### src/rtl/fifo_wr_packer_if.sv
// -----------------------------------------------------------------------------
// fifo_wr_packer_if
//
// Bundles the narrow input stream and the wide FIFO write port of
// fifo_wr_packer.
//
// Handshake: a beat moves on a rising iclk edge where in_valid and in_ready
// are both high. in_dat and in_last are only meaningful on that edge. The
// source may not make in_valid depend on in_ready. On the FIFO side, the
// word on fifo_wr_dat is written on every edge where fifo_wr_en is high.
// fifo_wr_en is never high while fifo_full is high.
//
// Signals
//   in_valid     source -> packer   beat offered
//   in_ready     packer -> source   packer can take a beat this cycle
//   in_dat       source -> packer   beat data, IN_WIDTH bits
//   in_last      source -> packer   beat closes the current word
//   fifo_full    FIFO   -> packer   FIFO cannot take a word
//   fifo_wr_en   packer -> FIFO     write strobe
//   fifo_wr_dat  packer -> FIFO     {last flag, packed lanes}
//   wr_count     packer -> observer words written since reset, wraps
//
// Modports
//   master : the environment (stream source plus FIFO)
//   slave  : the packer
// -----------------------------------------------------------------------------
interface fifo_wr_packer_if #(
   parameter int IN_WIDTH = 8,
   parameter int RATIO    = 4
);
   logic                    in_valid;
   logic                    in_ready;
   logic [IN_WIDTH-1:0]     in_dat;
   logic                    in_last;
   logic                    fifo_full;
   logic                    fifo_wr_en;
   logic [IN_WIDTH*RATIO:0] fifo_wr_dat;
   logic [15:0]             wr_count;

   modport master (
      output in_valid,
      output in_dat,
      output in_last,
      output fifo_full,
      input  in_ready,
      input  fifo_wr_en,
      input  fifo_wr_dat,
      input  wr_count
   );

   modport slave (
      input  in_valid,
      input  in_dat,
      input  in_last,
      input  fifo_full,
      output in_ready,
      output fifo_wr_en,
      output fifo_wr_dat,
      output wr_count
   );
endinterface

### src/rtl/fifo_wr_packer.sv
// -----------------------------------------------------------------------------
// fifo_wr_packer
//
// Write-side front end of the clock-crossing FIFO. Narrow beats arriving on a
// valid/ready stream are packed little-endian, RATIO beats per FIFO word
// (beat k lands in bits [k*IN_WIDTH +: IN_WIDTH]). A beat with in_last set
// closes the word early. Lanes that received no beat hold PAD, and the word's
// MSB carries the last flag so the read side can find frame boundaries.
//
// One finished word is buffered in out_dat_q. While it waits (HOLD) the
// packer keeps taking beats as long as the FIFO is not full, so a new word
// can complete on the same edge the buffered one is written. This gives one
// write per cycle at RATIO = 1.
//
// Ports
//   iclk        in   write-domain clock
//   iclk_rst_b  in   asynchronous active-low reset
//   bus         slave modport of fifo_wr_packer_if (stream in, FIFO write out)
//   dbg_hold_o  out  FSM state: 0 = FILL (nothing buffered), 1 = HOLD
//
// Parameters
//   IN_WIDTH  width of one input beat
//   RATIO     beats per FIFO word, >= 1, power of two not required
//   PAD       value written into unfilled lanes of a flushed partial word
// -----------------------------------------------------------------------------
module fifo_wr_packer #(
   parameter int                  IN_WIDTH = 8,
   parameter int                  RATIO    = 4,
   parameter logic [IN_WIDTH-1:0] PAD      = '0
) (
   input  logic                 iclk,
   input  logic                 iclk_rst_b,
   fifo_wr_packer_if.slave      bus,
   output logic                 dbg_hold_o
);

   localparam int                LANE_W    = (RATIO > 1) ? $clog2(RATIO) : 1;
   localparam logic [LANE_W-1:0] LAST_LANE = LANE_W'(RATIO - 1);
   localparam int                WORD_W    = IN_WIDTH * RATIO;

   typedef enum logic {
      ST_FILL = 1'b0,
      ST_HOLD = 1'b1
   } state_e;

   state_e                             state_q,     state_d;
   logic [LANE_W-1:0]                  lane_q,      lane_d;
   logic [RATIO-1:0][IN_WIDTH-1:0]     acc_q,       acc_d;
   logic [WORD_W:0]                    out_dat_q,   out_dat_d;
   logic [15:0]                        wr_count_q,  wr_count_d;

   logic                               pending;
   logic                               accept;
   logic                               complete;
   logic                               write;
   logic [RATIO-1:0][IN_WIDTH-1:0]     base;
   logic [RATIO-1:0][IN_WIDTH-1:0]     merged;

   assign pending = (state_q == ST_HOLD);

   // The only thing that can block a beat is a buffered word the FIFO cannot
   // take this cycle. With the FIFO not full the buffered word leaves on the
   // same edge, so the register is free for whatever this beat completes.
   assign bus.in_ready   = ~pending | ~bus.fifo_full;
   assign bus.fifo_wr_en = pending & ~bus.fifo_full;
   assign bus.fifo_wr_dat = out_dat_q;
   assign bus.wr_count   = wr_count_q;
   assign dbg_hold_o     = pending;

   assign accept   = bus.in_valid & bus.in_ready;
   assign complete = accept & (bus.in_last | (lane_q == LAST_LANE));
   assign write    = bus.fifo_wr_en;

   // A beat on lane 0 starts a fresh word: every lane is seeded with PAD so a
   // flushed partial word needs no separate pad step and no stale lanes from
   // the previous word survive.
   always_comb begin
      base   = (lane_q == '0) ? {RATIO{PAD}} : acc_q;
      merged = base;
      for (int i = 0; i < RATIO; i++) begin
         if (lane_q == LANE_W'(i)) begin
            merged[i] = bus.in_dat;
         end
      end
   end

   always_comb begin
      state_d    = state_q;
      lane_d     = lane_q;
      acc_d      = acc_q;
      out_dat_d  = out_dat_q;
      wr_count_d = wr_count_q;

      if (accept) begin
         acc_d = merged;
         if (complete) begin
            out_dat_d = {bus.in_last, merged};
            lane_d    = '0;
         end else begin
            lane_d    = lane_q + LANE_W'(1);
         end
      end

      if (write) begin
         wr_count_d = wr_count_q + 16'd1;
      end

      // A word completing on the draining edge reloads the buffer, so the
      // state stays in HOLD rather than passing through FILL.
      if (complete) begin
         state_d = ST_HOLD;
      end else if (write) begin
         state_d = ST_FILL;
      end
   end

   always_ff @(posedge iclk or negedge iclk_rst_b) begin
      if (!iclk_rst_b) begin
         state_q    <= ST_FILL;
         lane_q     <= '0;
         acc_q      <= '0;
         out_dat_q  <= '0;
         wr_count_q <= '0;
      end else begin
         state_q    <= state_d;
         lane_q     <= lane_d;
         acc_q      <= acc_d;
         out_dat_q  <= out_dat_d;
         wr_count_q <= wr_count_d;
      end
   end

endmodule

### src/flat_wrapper.sv
// flat-port wrapper written by rule: the top's interface ports become plain ports
module fifo_wr_packer_flat 
#(
   parameter int                  IN_WIDTH = 8,
   parameter int                  RATIO    = 4,
   parameter logic [IN_WIDTH-1:0] PAD      = '0
)
  (iclk, iclk_rst_b, dbg_hold_o, bus_in_valid, bus_in_dat, bus_in_last, bus_fifo_full, bus_in_ready, bus_fifo_wr_en, bus_fifo_wr_dat, bus_wr_count);
  fifo_wr_packer_if #(.IN_WIDTH(IN_WIDTH), .RATIO(RATIO)) bus_i ();
  input  logic iclk;
  input  logic iclk_rst_b;
  output logic dbg_hold_o;
  input wire logic [$bits(bus_i.in_valid)-1:0] bus_in_valid;
  input wire logic [$bits(bus_i.in_dat)-1:0] bus_in_dat;
  input wire logic [$bits(bus_i.in_last)-1:0] bus_in_last;
  input wire logic [$bits(bus_i.fifo_full)-1:0] bus_fifo_full;
  output wire logic [$bits(bus_i.in_ready)-1:0] bus_in_ready;
  output wire logic [$bits(bus_i.fifo_wr_en)-1:0] bus_fifo_wr_en;
  output wire logic [$bits(bus_i.fifo_wr_dat)-1:0] bus_fifo_wr_dat;
  output wire logic [$bits(bus_i.wr_count)-1:0] bus_wr_count;
  assign bus_i.in_valid = bus_in_valid;
  assign bus_i.in_dat = bus_in_dat;
  assign bus_i.in_last = bus_in_last;
  assign bus_i.fifo_full = bus_fifo_full;
  assign bus_in_ready = bus_i.in_ready;
  assign bus_fifo_wr_en = bus_i.fifo_wr_en;
  assign bus_fifo_wr_dat = bus_i.fifo_wr_dat;
  assign bus_wr_count = bus_i.wr_count;
  fifo_wr_packer #(.IN_WIDTH(IN_WIDTH), .RATIO(RATIO), .PAD(PAD)) u_core (.iclk(iclk), .iclk_rst_b(iclk_rst_b), .bus(bus_i), .dbg_hold_o(dbg_hold_o));
endmodule
### config.mk
export PLATFORM = ihp-sg13g2
export DESIGN_NAME = fifo_wr_packer_flat
export DESIGN_NICKNAME = d
export VERILOG_FILES = /design/src/rtl/fifo_wr_packer_if.sv /design/src/rtl/fifo_wr_packer.sv /design/src/flat_wrapper.sv
export SDC_FILE = /design/constraint.sdc
export NUM_CORES = 1
export LEC_CHECK = 0
export BUFFER_PORTS_ARGS = -buffer_cell sg13g2_buf_4
export CAP_MARGIN = 5
export CORE_ASPECT_RATIO = 0.75
export CORE_MARGIN = 20
export CORE_UTILIZATION = 55
export CTS_BUF_LIST = sg13g2_buf_4 sg13g2_buf_8
export CTS_CLUSTER_SIZE = 6
export DETAILED_ROUTE_END_ITERATION = 8
export PLACE_DENSITY = 0.82
export SLEW_MARGIN = 0
export SYNTH_ARGS = -nofsm -noshare
export SYNTH_HDL_FRONTEND = slang
export SYNTH_SLANG_ARGS = --single-unit
export TNS_END_PERCENT = 5
### constraint.sdc
create_clock -name iclk -period 1.5 [get_ports iclk]
set_input_delay 0.375 -clock iclk [delete_from_list [all_inputs] [get_ports iclk]]
set_output_delay 0.375 -clock iclk [all_outputs]
set_load 0.02 [all_outputs]
Word-level counts from Yosys, hierarchy flattened
Cells that the tools add are included.
- register bits after elaboration: 84
- multiplexer cells: 8
- bitwise operators: 7
- reductions and logical operators: 3
- equal/unequal tests: 3
- add/sub/neg operators: 2
- operator list (operator ; count):
    32-bit two-way mux ; 1
    8-bit two-way mux ; 4
    16-bit by 1-bit adder with 16-bit output, second input constant ; 1
    2-bit equality test, second input constant ; 2
    1-bit AND ; 3
    2-bit by 1-bit adder with 2-bit output, second input constant ; 1
    2-bit by 1-bit equality test with 1-bit output, second input constant ; 1
    2-bit zero test ; 1
    1-bit two-way mux ; 2
    2-bit two-way mux ; 1
    1-bit inverter ; 2
    1-bit OR ; 2
    2-bit AND reduction ; 1
    2-bit nonzero test ; 1

Depth between registers and ports, before layout
Gate-level depths: netlist (run 1).
- word-level depth: 5
- depth in mapped cells: 6

Least setup slack after synthesis (run 1)
No wires, ideal clock.
- kind: input-to-reg
- start point: in bus_fifo_full
- end point: reg u_core.out_dat_q[13] (netlist: u_core.bus.fifo_wr_dat[13])
- cell stages on the path: 6
- arrival: 1.175 ns
- data required time: 1.378 ns
- slack: 0.203 ns
- buffers on the path: 2
- cells stage by stage: nand2_1 > nand2_1 > or2_1 > buf_2 > buf_1 > mux2_1
- cells in the longest elaborated chain, start to end: 5
- ends and longest elaborated chain (what ; RTL line ; source):
    start: declaration ; flat_wrapper.sv:16 ; input wire logic [$bits(bus_i.fifo_full)-1:0] bus_fifo_full;
    1-bit inverter * ; fifo_wr_packer.sv:64 ; assign bus.in_ready = ~pending | ~bus.fifo_full;
    1-bit OR * ; fifo_wr_packer.sv:64 ;
    1-bit AND * ; fifo_wr_packer.sv:70 ; assign accept = bus.in_valid & bus.in_ready;
    1-bit AND ; fifo_wr_packer.sv:71 ; assign complete = accept & (bus.in_last | (lane_q == LAST_LANE));
    2-bit AND reduction (no line) * ; -- ;
    end signal: assignment ; fifo_wr_packer.sv:128 ; out_dat_q <= out_dat_d;
    end: declaration ; fifo_wr_packer.sv:49 ; logic [WORD_W:0] out_dat_q, out_dat_d;
Mark *: on every way between the ends. The rest lies on a longest branch, timed or not.
A chain may end at the register's enable or synchronous reset.

Worst setup path in the final report (run 1)
- start point: reg u_core.state_q (netlist: u_core.dbg_hold_o)
- end point: reg u_core.out_dat_q[10] (netlist: u_core.bus.fifo_wr_dat[10])
- cells in the longest elaborated chain, start to end: 5
- ends and longest elaborated chain (what ; RTL line ; source):
    start: declaration ; fifo_wr_packer.sv:46 ; state_e state_q, state_d;
    start signal: assignment ; fifo_wr_packer.sv:125 ; state_q <= state_d;
    1-bit inverter * ; fifo_wr_packer.sv:64 ;
    1-bit OR * ; fifo_wr_packer.sv:64 ;
    1-bit AND * ; fifo_wr_packer.sv:70 ;
    1-bit AND ; fifo_wr_packer.sv:71 ;
    2-bit AND reduction (no line) * ; -- ;
Marked as above.

==> results of run 1 <==
-- worst paths after layout --
check,end,slack (ps)
worst min register to register,u_core.acc_q[23],290
min in group iclk,u_core.acc_q[2],240
worst max-delay path,u_core.bus.fifo_wr_dat[10],260
max in group asynchronous,u_core.bus.fifo_wr_dat[15],800
worst min-delay path,u_core.bus.fifo_wr_dat[24],240
worst max register to register,u_core.bus.fifo_wr_dat[10],260
-- sequential cells by signal, indices dropped and copies added (netlist names) --
signal and count:
u_core.bus.wr_count 16, u_core.dbg_hold_o 1, u_core.bus.fifo_wr_dat 33, u_core.acc_q 32
u_core.lane_q 2
-- critical path, cell delays in order, from the launching register on --
cell and delay (ps):
dfrbpq_1 210, nand2_1 140, nand2_1 110, or2_1 210, buf_4 180, buf_1 110
mux2_1 170
-- power by group through the flow --
stage	Sequential (mW)	Clock [mW]	Combinational (mW)
after floorplan	4.39	0	0.823
after global placement	4.25	0	1.71
after detailed placement	4.28	0	1.75
after CTS	4.25	1.43	1.77
after global routing	4.29	1.51	1.90
final	4.24	1.41	1.75
-- kinds of logic after synthesis --
logic type,Yosys count,share of synthesized area (%)
flip-flops,84,59.0
buffers and inverters,26,2.76
AND/OR/NAND/NOR,114,14.5
XOR/XNOR,16,3.33
AO/OA/AOI/OAI,68,9.76
multiplexers,41,10.7
-- per-layer routing --
layer   up-vias  part of all wire [%]  track usage, %
Metal4        0                   1.6          0.0386
Metal2     1336                    55            19.1
Metal3       48                    44            12.1
Metal1     1519                     -               -
Metal5        -                     0               0
-- cell usage after synthesis, drive strengths merged (5+ instances only) --
library cell  instances
o21ai                43
nand2b                9
buf                  23
and3                  9
mux2                 41
nor4                  9
xnor2                12
dfrbpq               84
nand2                59
and2                  8
a21o                 16
nand3                 5
a21oi                 9
-- cell usage in the layout, fill, tap and decap left out, drive strengths merged --
master,n
a21o,16
a21oi,9
and2,8
and3,9
and4,1
buf,135
dfrbpq,84
inv,15
mux2,41
nand2,59
nand2b,9
nand3,5
nand3b,3
nand4,4
nor2,3
nor2b,1
nor3,2
nor4,9
o21ai,43
or2,1
xnor2,12
xor2,4
-- through the flow --
stage	setup slack [ps]	hold slack, ps	util, %
6_report	257	237	70.4
5_1_grt	162	209	70.4
4_1_cts	258	222	70.4
3_5_place_dp	38.4	276	66.6
3_3_place_gp	68.3	271	66.6
2_1_floorplan	203	263	-
-- area by class of cell --
| type | instances | area [µm²] |
|---|---|---|
| clock inverter | 12 | 65.3 |
| timing repair buffer | 118 | 1360 |
| fill | 519 | 3630 |
| multi-input combinational | 239 | 2670 |
| clock buffer | 17 | 392 |
| sequential | 84 | 4120 |
| inverter | 3 | 16.3 |
==> results.toml, run 1 <==
[route]
dr_wl_metal4_um = 207
drc = 0
via_per_inst = 6.14
wl_metal2_um = 6900
antenna_left = 0
dr_wl_metal3_um = 5540
drtIter0Drc = 145
wl_per_cell_um = 26.7
wirelength_um = 12600
drt_first_pass_iters = 4
route.vias.total = 2903

[sta]
fin_crit_sh_pct = 82.9
min_period_ps = 1240
max_slew_margin_pct = 79.8
rsz0062_at_grt = "false"
skew_ps = 4.16
max_freq_ghz = 0.804
tns_ps = 0
setup_viol = 0
tightest_slew_ps = 506
drv_fanout = 1
drv_slew = 0
hold_viol = 0

[cells_and_area]
fin_cells = 473
final_area_um2 = 8620
area_delta_synth_final_pct = 23.6
nets = 476
diodes = 0
drive_gt1_share_pct = 19.9

[floorplan]
die-area_um2 = 23400
core_area_um2 = 12200
die_y_um = 138
tap_cells = 0
ios = 65
dieWidth_um = 170
initial_core_util_pct = 56.9
rows = 25

[power_and_ir_drop]
comb_power_share_pct = 23.6
ir_worst_vdd_mv = 10.5
powerDensity_nw_per_um2 = 859
switching_share_pct = 23.0
p_sw_mw = 1.70
sequentialPowerShare_pct = 57.3
p_leak_nw = 298
power_frac_clock_pct = 19.1
finalPower_mw = 7.40
intPower_mw = 5.70

[logic_synthesis]
synth_top_cell_by_area = "dfrbpq_1"
synth_area_um2 = 6970
yosys.area.top_type_share_pct = 59.0
synth_fp_nets = 362
synth.area.top_cells = "dfrbpq_1 (59%), mux2_1 (11%), nand2_1 (6.1%)"
synth_cells = 349
ys.flop_type = "dfrbpq_1"
ys_seq_elements = 84
synth_cell_types = 26
avgSynthCellArea_um2 = 20.0
synth.yosys.seq_area_share_pct = 59.0
synth_warnings = 1

[critical_path]
crit_fanout = 8
critPathRequiredTime_ps = 1720
critical_path.reg2reg.startpoint = "u_core.dbg_hold_o"
crit_arrival_ps = 1460
critPathKind = "flop to flop"
cp-start-kind = "flop"
cp-end-kind = "flop"
r2r_cells = 6
crit_start = "u_core.dbg_hold_o"

[run]
cap_violations = 0

[clock_tree]
root_buffer = "buf_4"
cts.repair.resized = 0
cts_made_buffers = 17
htreeDepth = 4
cts_sinks = 84
holdBufCountCts = 0
clk_pin_slew_ps = 30
cts_setup_buffers = 0
insertion_delay_ps = 340
cts.path.max_buffers = 2
cts_tree = "done"

[grt]
antenna_found_initial = 0
track_usage_pct = 7.61
grt_pass1_wl_um = 20100
grt.overflow.total = 0
grt_pass1_vias = 3046
grt_max_degree = 17

[run_status]
status = "complete, but fails checks"
violations = "fanout limit"

[place]
dpl.cell_count = 444
portBuffers = 64
dpl-instance-area_um2 = 8160
gp_congestion = 0.489
dpl.hpwl_um = 9960

[min_path]
hold_path_class = "input port to async pin"
(Power assumes the default switching activity.)
==> inputs of run 2 (changes only) <==
--- a/config.mk
+++ b/config.mk
@@ -5,6 +5,7 @@
 export SDC_FILE = /design/constraint.sdc
 export NUM_CORES = 1
 export LEC_CHECK = 0
+export ABC_AREA = 1
 export BUFFER_PORTS_ARGS = -buffer_cell sg13g2_buf_4
 export CAP_MARGIN = 5
 export CORE_ASPECT_RATIO = 0.75
@@ -13,7 +14,7 @@
 export CTS_BUF_LIST = sg13g2_buf_4 sg13g2_buf_8
 export CTS_CLUSTER_SIZE = 6
 export DETAILED_ROUTE_END_ITERATION = 8
-export PLACE_DENSITY = 0.82
+export PLACE_DENSITY = 0.83
 export SLEW_MARGIN = 0
 export SYNTH_ARGS = -nofsm -noshare
 export SYNTH_HDL_FRONTEND = slang
==> constraint.sdc (replaced) <==
create_clock -name iclk -period 1.2 [get_ports iclk]
set_input_delay 0.3 -clock iclk [delete_from_list [all_inputs] [get_ports iclk]]
set_output_delay 0.3 -clock iclk [all_outputs]
set_load 0.02 [all_outputs]
==> results.toml, run 2 <==
[logic_synthesis]
synth_comb_area_leader = "compound AO/OA/AOI/OAI gates"
avgSynthCellArea_um2 = 19.1
synth_area_um2 = 6310
synthMuxAreaShare_pct = 2.30
synth_fp_nets = 343
synth_compound_area_share_pct = 14.6
synthMostInstantiatedCell = "dfrbpq_1"
synthTopCellsByCount = "dfrbpq_1 (84), nand2_1 (48), o21ai_1 (46), a21oi_1 (27), nor2_1 (27)"
synth_cell_types = 19
yosys.area_share.simple_pct = 11.6
ys_seq_elements = 84
synth_warnings = 1
yosys.area.top_type_share_pct = 65.2
synth.yosys.seq_area_share_pct = 65.2
synth_cells = 330
synthXorXnorAreaFrac_pct = 2.53
ys.flop_type = "dfrbpq_1"
synth.area.top_cells = "dfrbpq_1 (65%), o21ai_1 (6.6%), nand2_1 (5.5%)"
synth_top_cell_by_area = "dfrbpq_1"

[grt]
grt_pass1_vias = 3019
grt_max_degree = 17
grt_pass1_wl_um = 20000
grt.overflow.total = 0
antenna_found_initial = 0
track_usage_pct = 8.20

[critical_path]
cp_cell_sequence = "nand3_1 > nor2_2 > nand4_1 > nor3_2 > nand4_1 > buf_4 > nor3_2 > xnor2_1"
critical_path.max_stage_delay_ps = 190
crit_fanout = 3
critPathSlowestCell = "dfrbpq_1"
cp-start-kind = "flop"
critPathKind = "flop to flop"
critical_path.reg2reg.startpoint = "u_core.dbg_hold_o"
crit_arrival_ps = 1430
critPathRequiredTime_ps = 1410
crit_start = "u_core.dbg_hold_o"
cp-end-kind = "flop"

[floorplan]
die_y_um = 133
die-area_um2 = 21700
tap_cells = 0
dieWidth_um = 164
ios = 65
rows = 23
initial_core_util_pct = 58.8
core_area_um2 = 10700

[clock_tree]
cts_tree = "done"
insertion_delay_ps = 340
cts.path.max_buffers = 2
cts_made_buffers = 17
htreeDepth = 4
holdBufCountCts = 0
clk_pin_slew_ps = 30
cts_sinks = 84
root_buffer = "buf_4"

[place]
dp_slack_ps = -175
dpl.hpwl_um = 9650
portBuffers = 64
gp_congestion = 0.491
dpl-instance-area_um2 = 7740

[power_and_ir_drop]
powerDensity_nw_per_um2 = 1000
ir_worst_vdd_mv = 19.3
p_leak_nw = 230

[route]
via_per_inst = 6.02
drt_first_pass_iters = 4
wirelength_um = 12700
drc = 0
routed.top_layer = "Metal4"
antenna_left = 0
drtIter0Drc = 139
wl_per_cell_um = 26.7
wl_metal2_um = 6640
dr_wl_metal3_um = 5710
dr_wl_metal4_um = 313
route.vias.total = 2859

[sta]
tns_ps = -30.8
min_period_ps = 1220
rsz0062_at_grt = "true"
hold_slack_ps = 184
fin_crit_sh_pct = 101
setup_viol = 2
tightest_slew_ps = 236
max_slew_margin_pct = 90.6
skew_ps = 7.94
layout_setup_ws_ps = -17.8
hold_viol = 0
drv_fanout = 1
drv_slew = 0
max_freq_ghz = 0.821

[cells_and_area]
layout_commonest_cell = "dfrbpq_1"
largest_reg_flops = 33
diodes = 0
final_area_um2 = 8260
drive_gt1_share_pct = 23.4
nets = 478
final_cell_mix = "dfrbpq_1 (83), buf_4 (67), buf_1 (48)"
area_delta_synth_final_pct = 30.9

[run]
cap_violations = 0

[run_status]
violations = "fanout limit, setup timing"
status = "complete, but fails checks"

[min_path]
hold_path_class = "input port to async pin"
[run 2: cell count changes after synthesis, sizes merged, moves of 11 or more]
| cell | change |
|---|---|
| inv | +16 |
| a22oi | +24 |
| nand2 | -11 |
| a21o | -16 |
| nor2 | +26 |
| a21oi | +18 |
| mux2 | -33 |
[run 2: final timing paths]
kind	end	cells past startpoint	slack, ps
setup / recovery	u_core.bus.wr_count[15]	8	-20
hold / removal	u_core.acc_q[7]	1	180
setup reg to reg	u_core.bus.wr_count[15]	8	-20
hold reg to reg	u_core.bus.fifo_wr_dat[11]	2	290
max in group asynchronous	u_core.bus.fifo_wr_dat[21]	3	630
min in group iclk	u_core.bus.fifo_wr_dat[32]	3	210
[run 2: layout make-up]
| type | count | area [µm²] |
|---|---|---|
| Fill cell | 399 | 2470 |
| Timing Repair Buffer | 134 | 1610 |
| Clock buffer | 17 | 392 |
| Multi-Input combinational cell | 209 | 1970 |
| Sequential cell | 84 | 4120 |
| Clock inverter | 12 | 65.3 |
| Inverter | 19 | 105 |
[run 2: critical path: cells and delay by family (launching register included)]
kind	cells	cell delay, ps
xor+xnor	1	100
buf+inv	1	110
flops	1	190
simple gates	6	700
[run 2: where the power goes]
part	total (mW)	switching [mW]	internal (mW)
Sequential	4.87	0.228	4.64
Combinational	1.64	0.876	0.764
Clock	1.77	0.732	1.03
Total	8.28	1.84	6.44
[run 2: through the flow]
stage | total power [mW] | util [%] | cells
2_1_floorplan | 5.63 | - | 330
3_3_place_gp | 6.46 | 72.0 | 440
3_5_place_dp | 6.53 | 72.2 | 442
4_1_cts | 8.32 | 76.8 | 474
5_1_grt | 8.60 | 77.0 | 475
6_report | 8.28 | 77.0 | 475
[run 2: metal layers]
layer	vias to the layer above	global-route usage, %
Metal1	1478	-
Metal2	1325	20.1
Metal3	56	13.4
Metal4	0	0.126
Metal5	-	0
[run 2: kinds of logic (layout without fill, tap and decap cells)]
family | after synthesis | after routing
AOI/OAI and AO/OA | 97 | 97
xor gates and xnor gates | 11 | 11
buffers and inverters | 37 | 182
DFF | 84 | 84
muxes | 8 | 8
and+or+nand+nor | 93 | 93
[run 2: repair_timing]
action | 4_1_cts | 5_1_grt
setup endpoints to repair | 10 | 20
setup buffers | 3 | 1
gates resized for setup | 5 | 5
pin swaps | 4 | 2
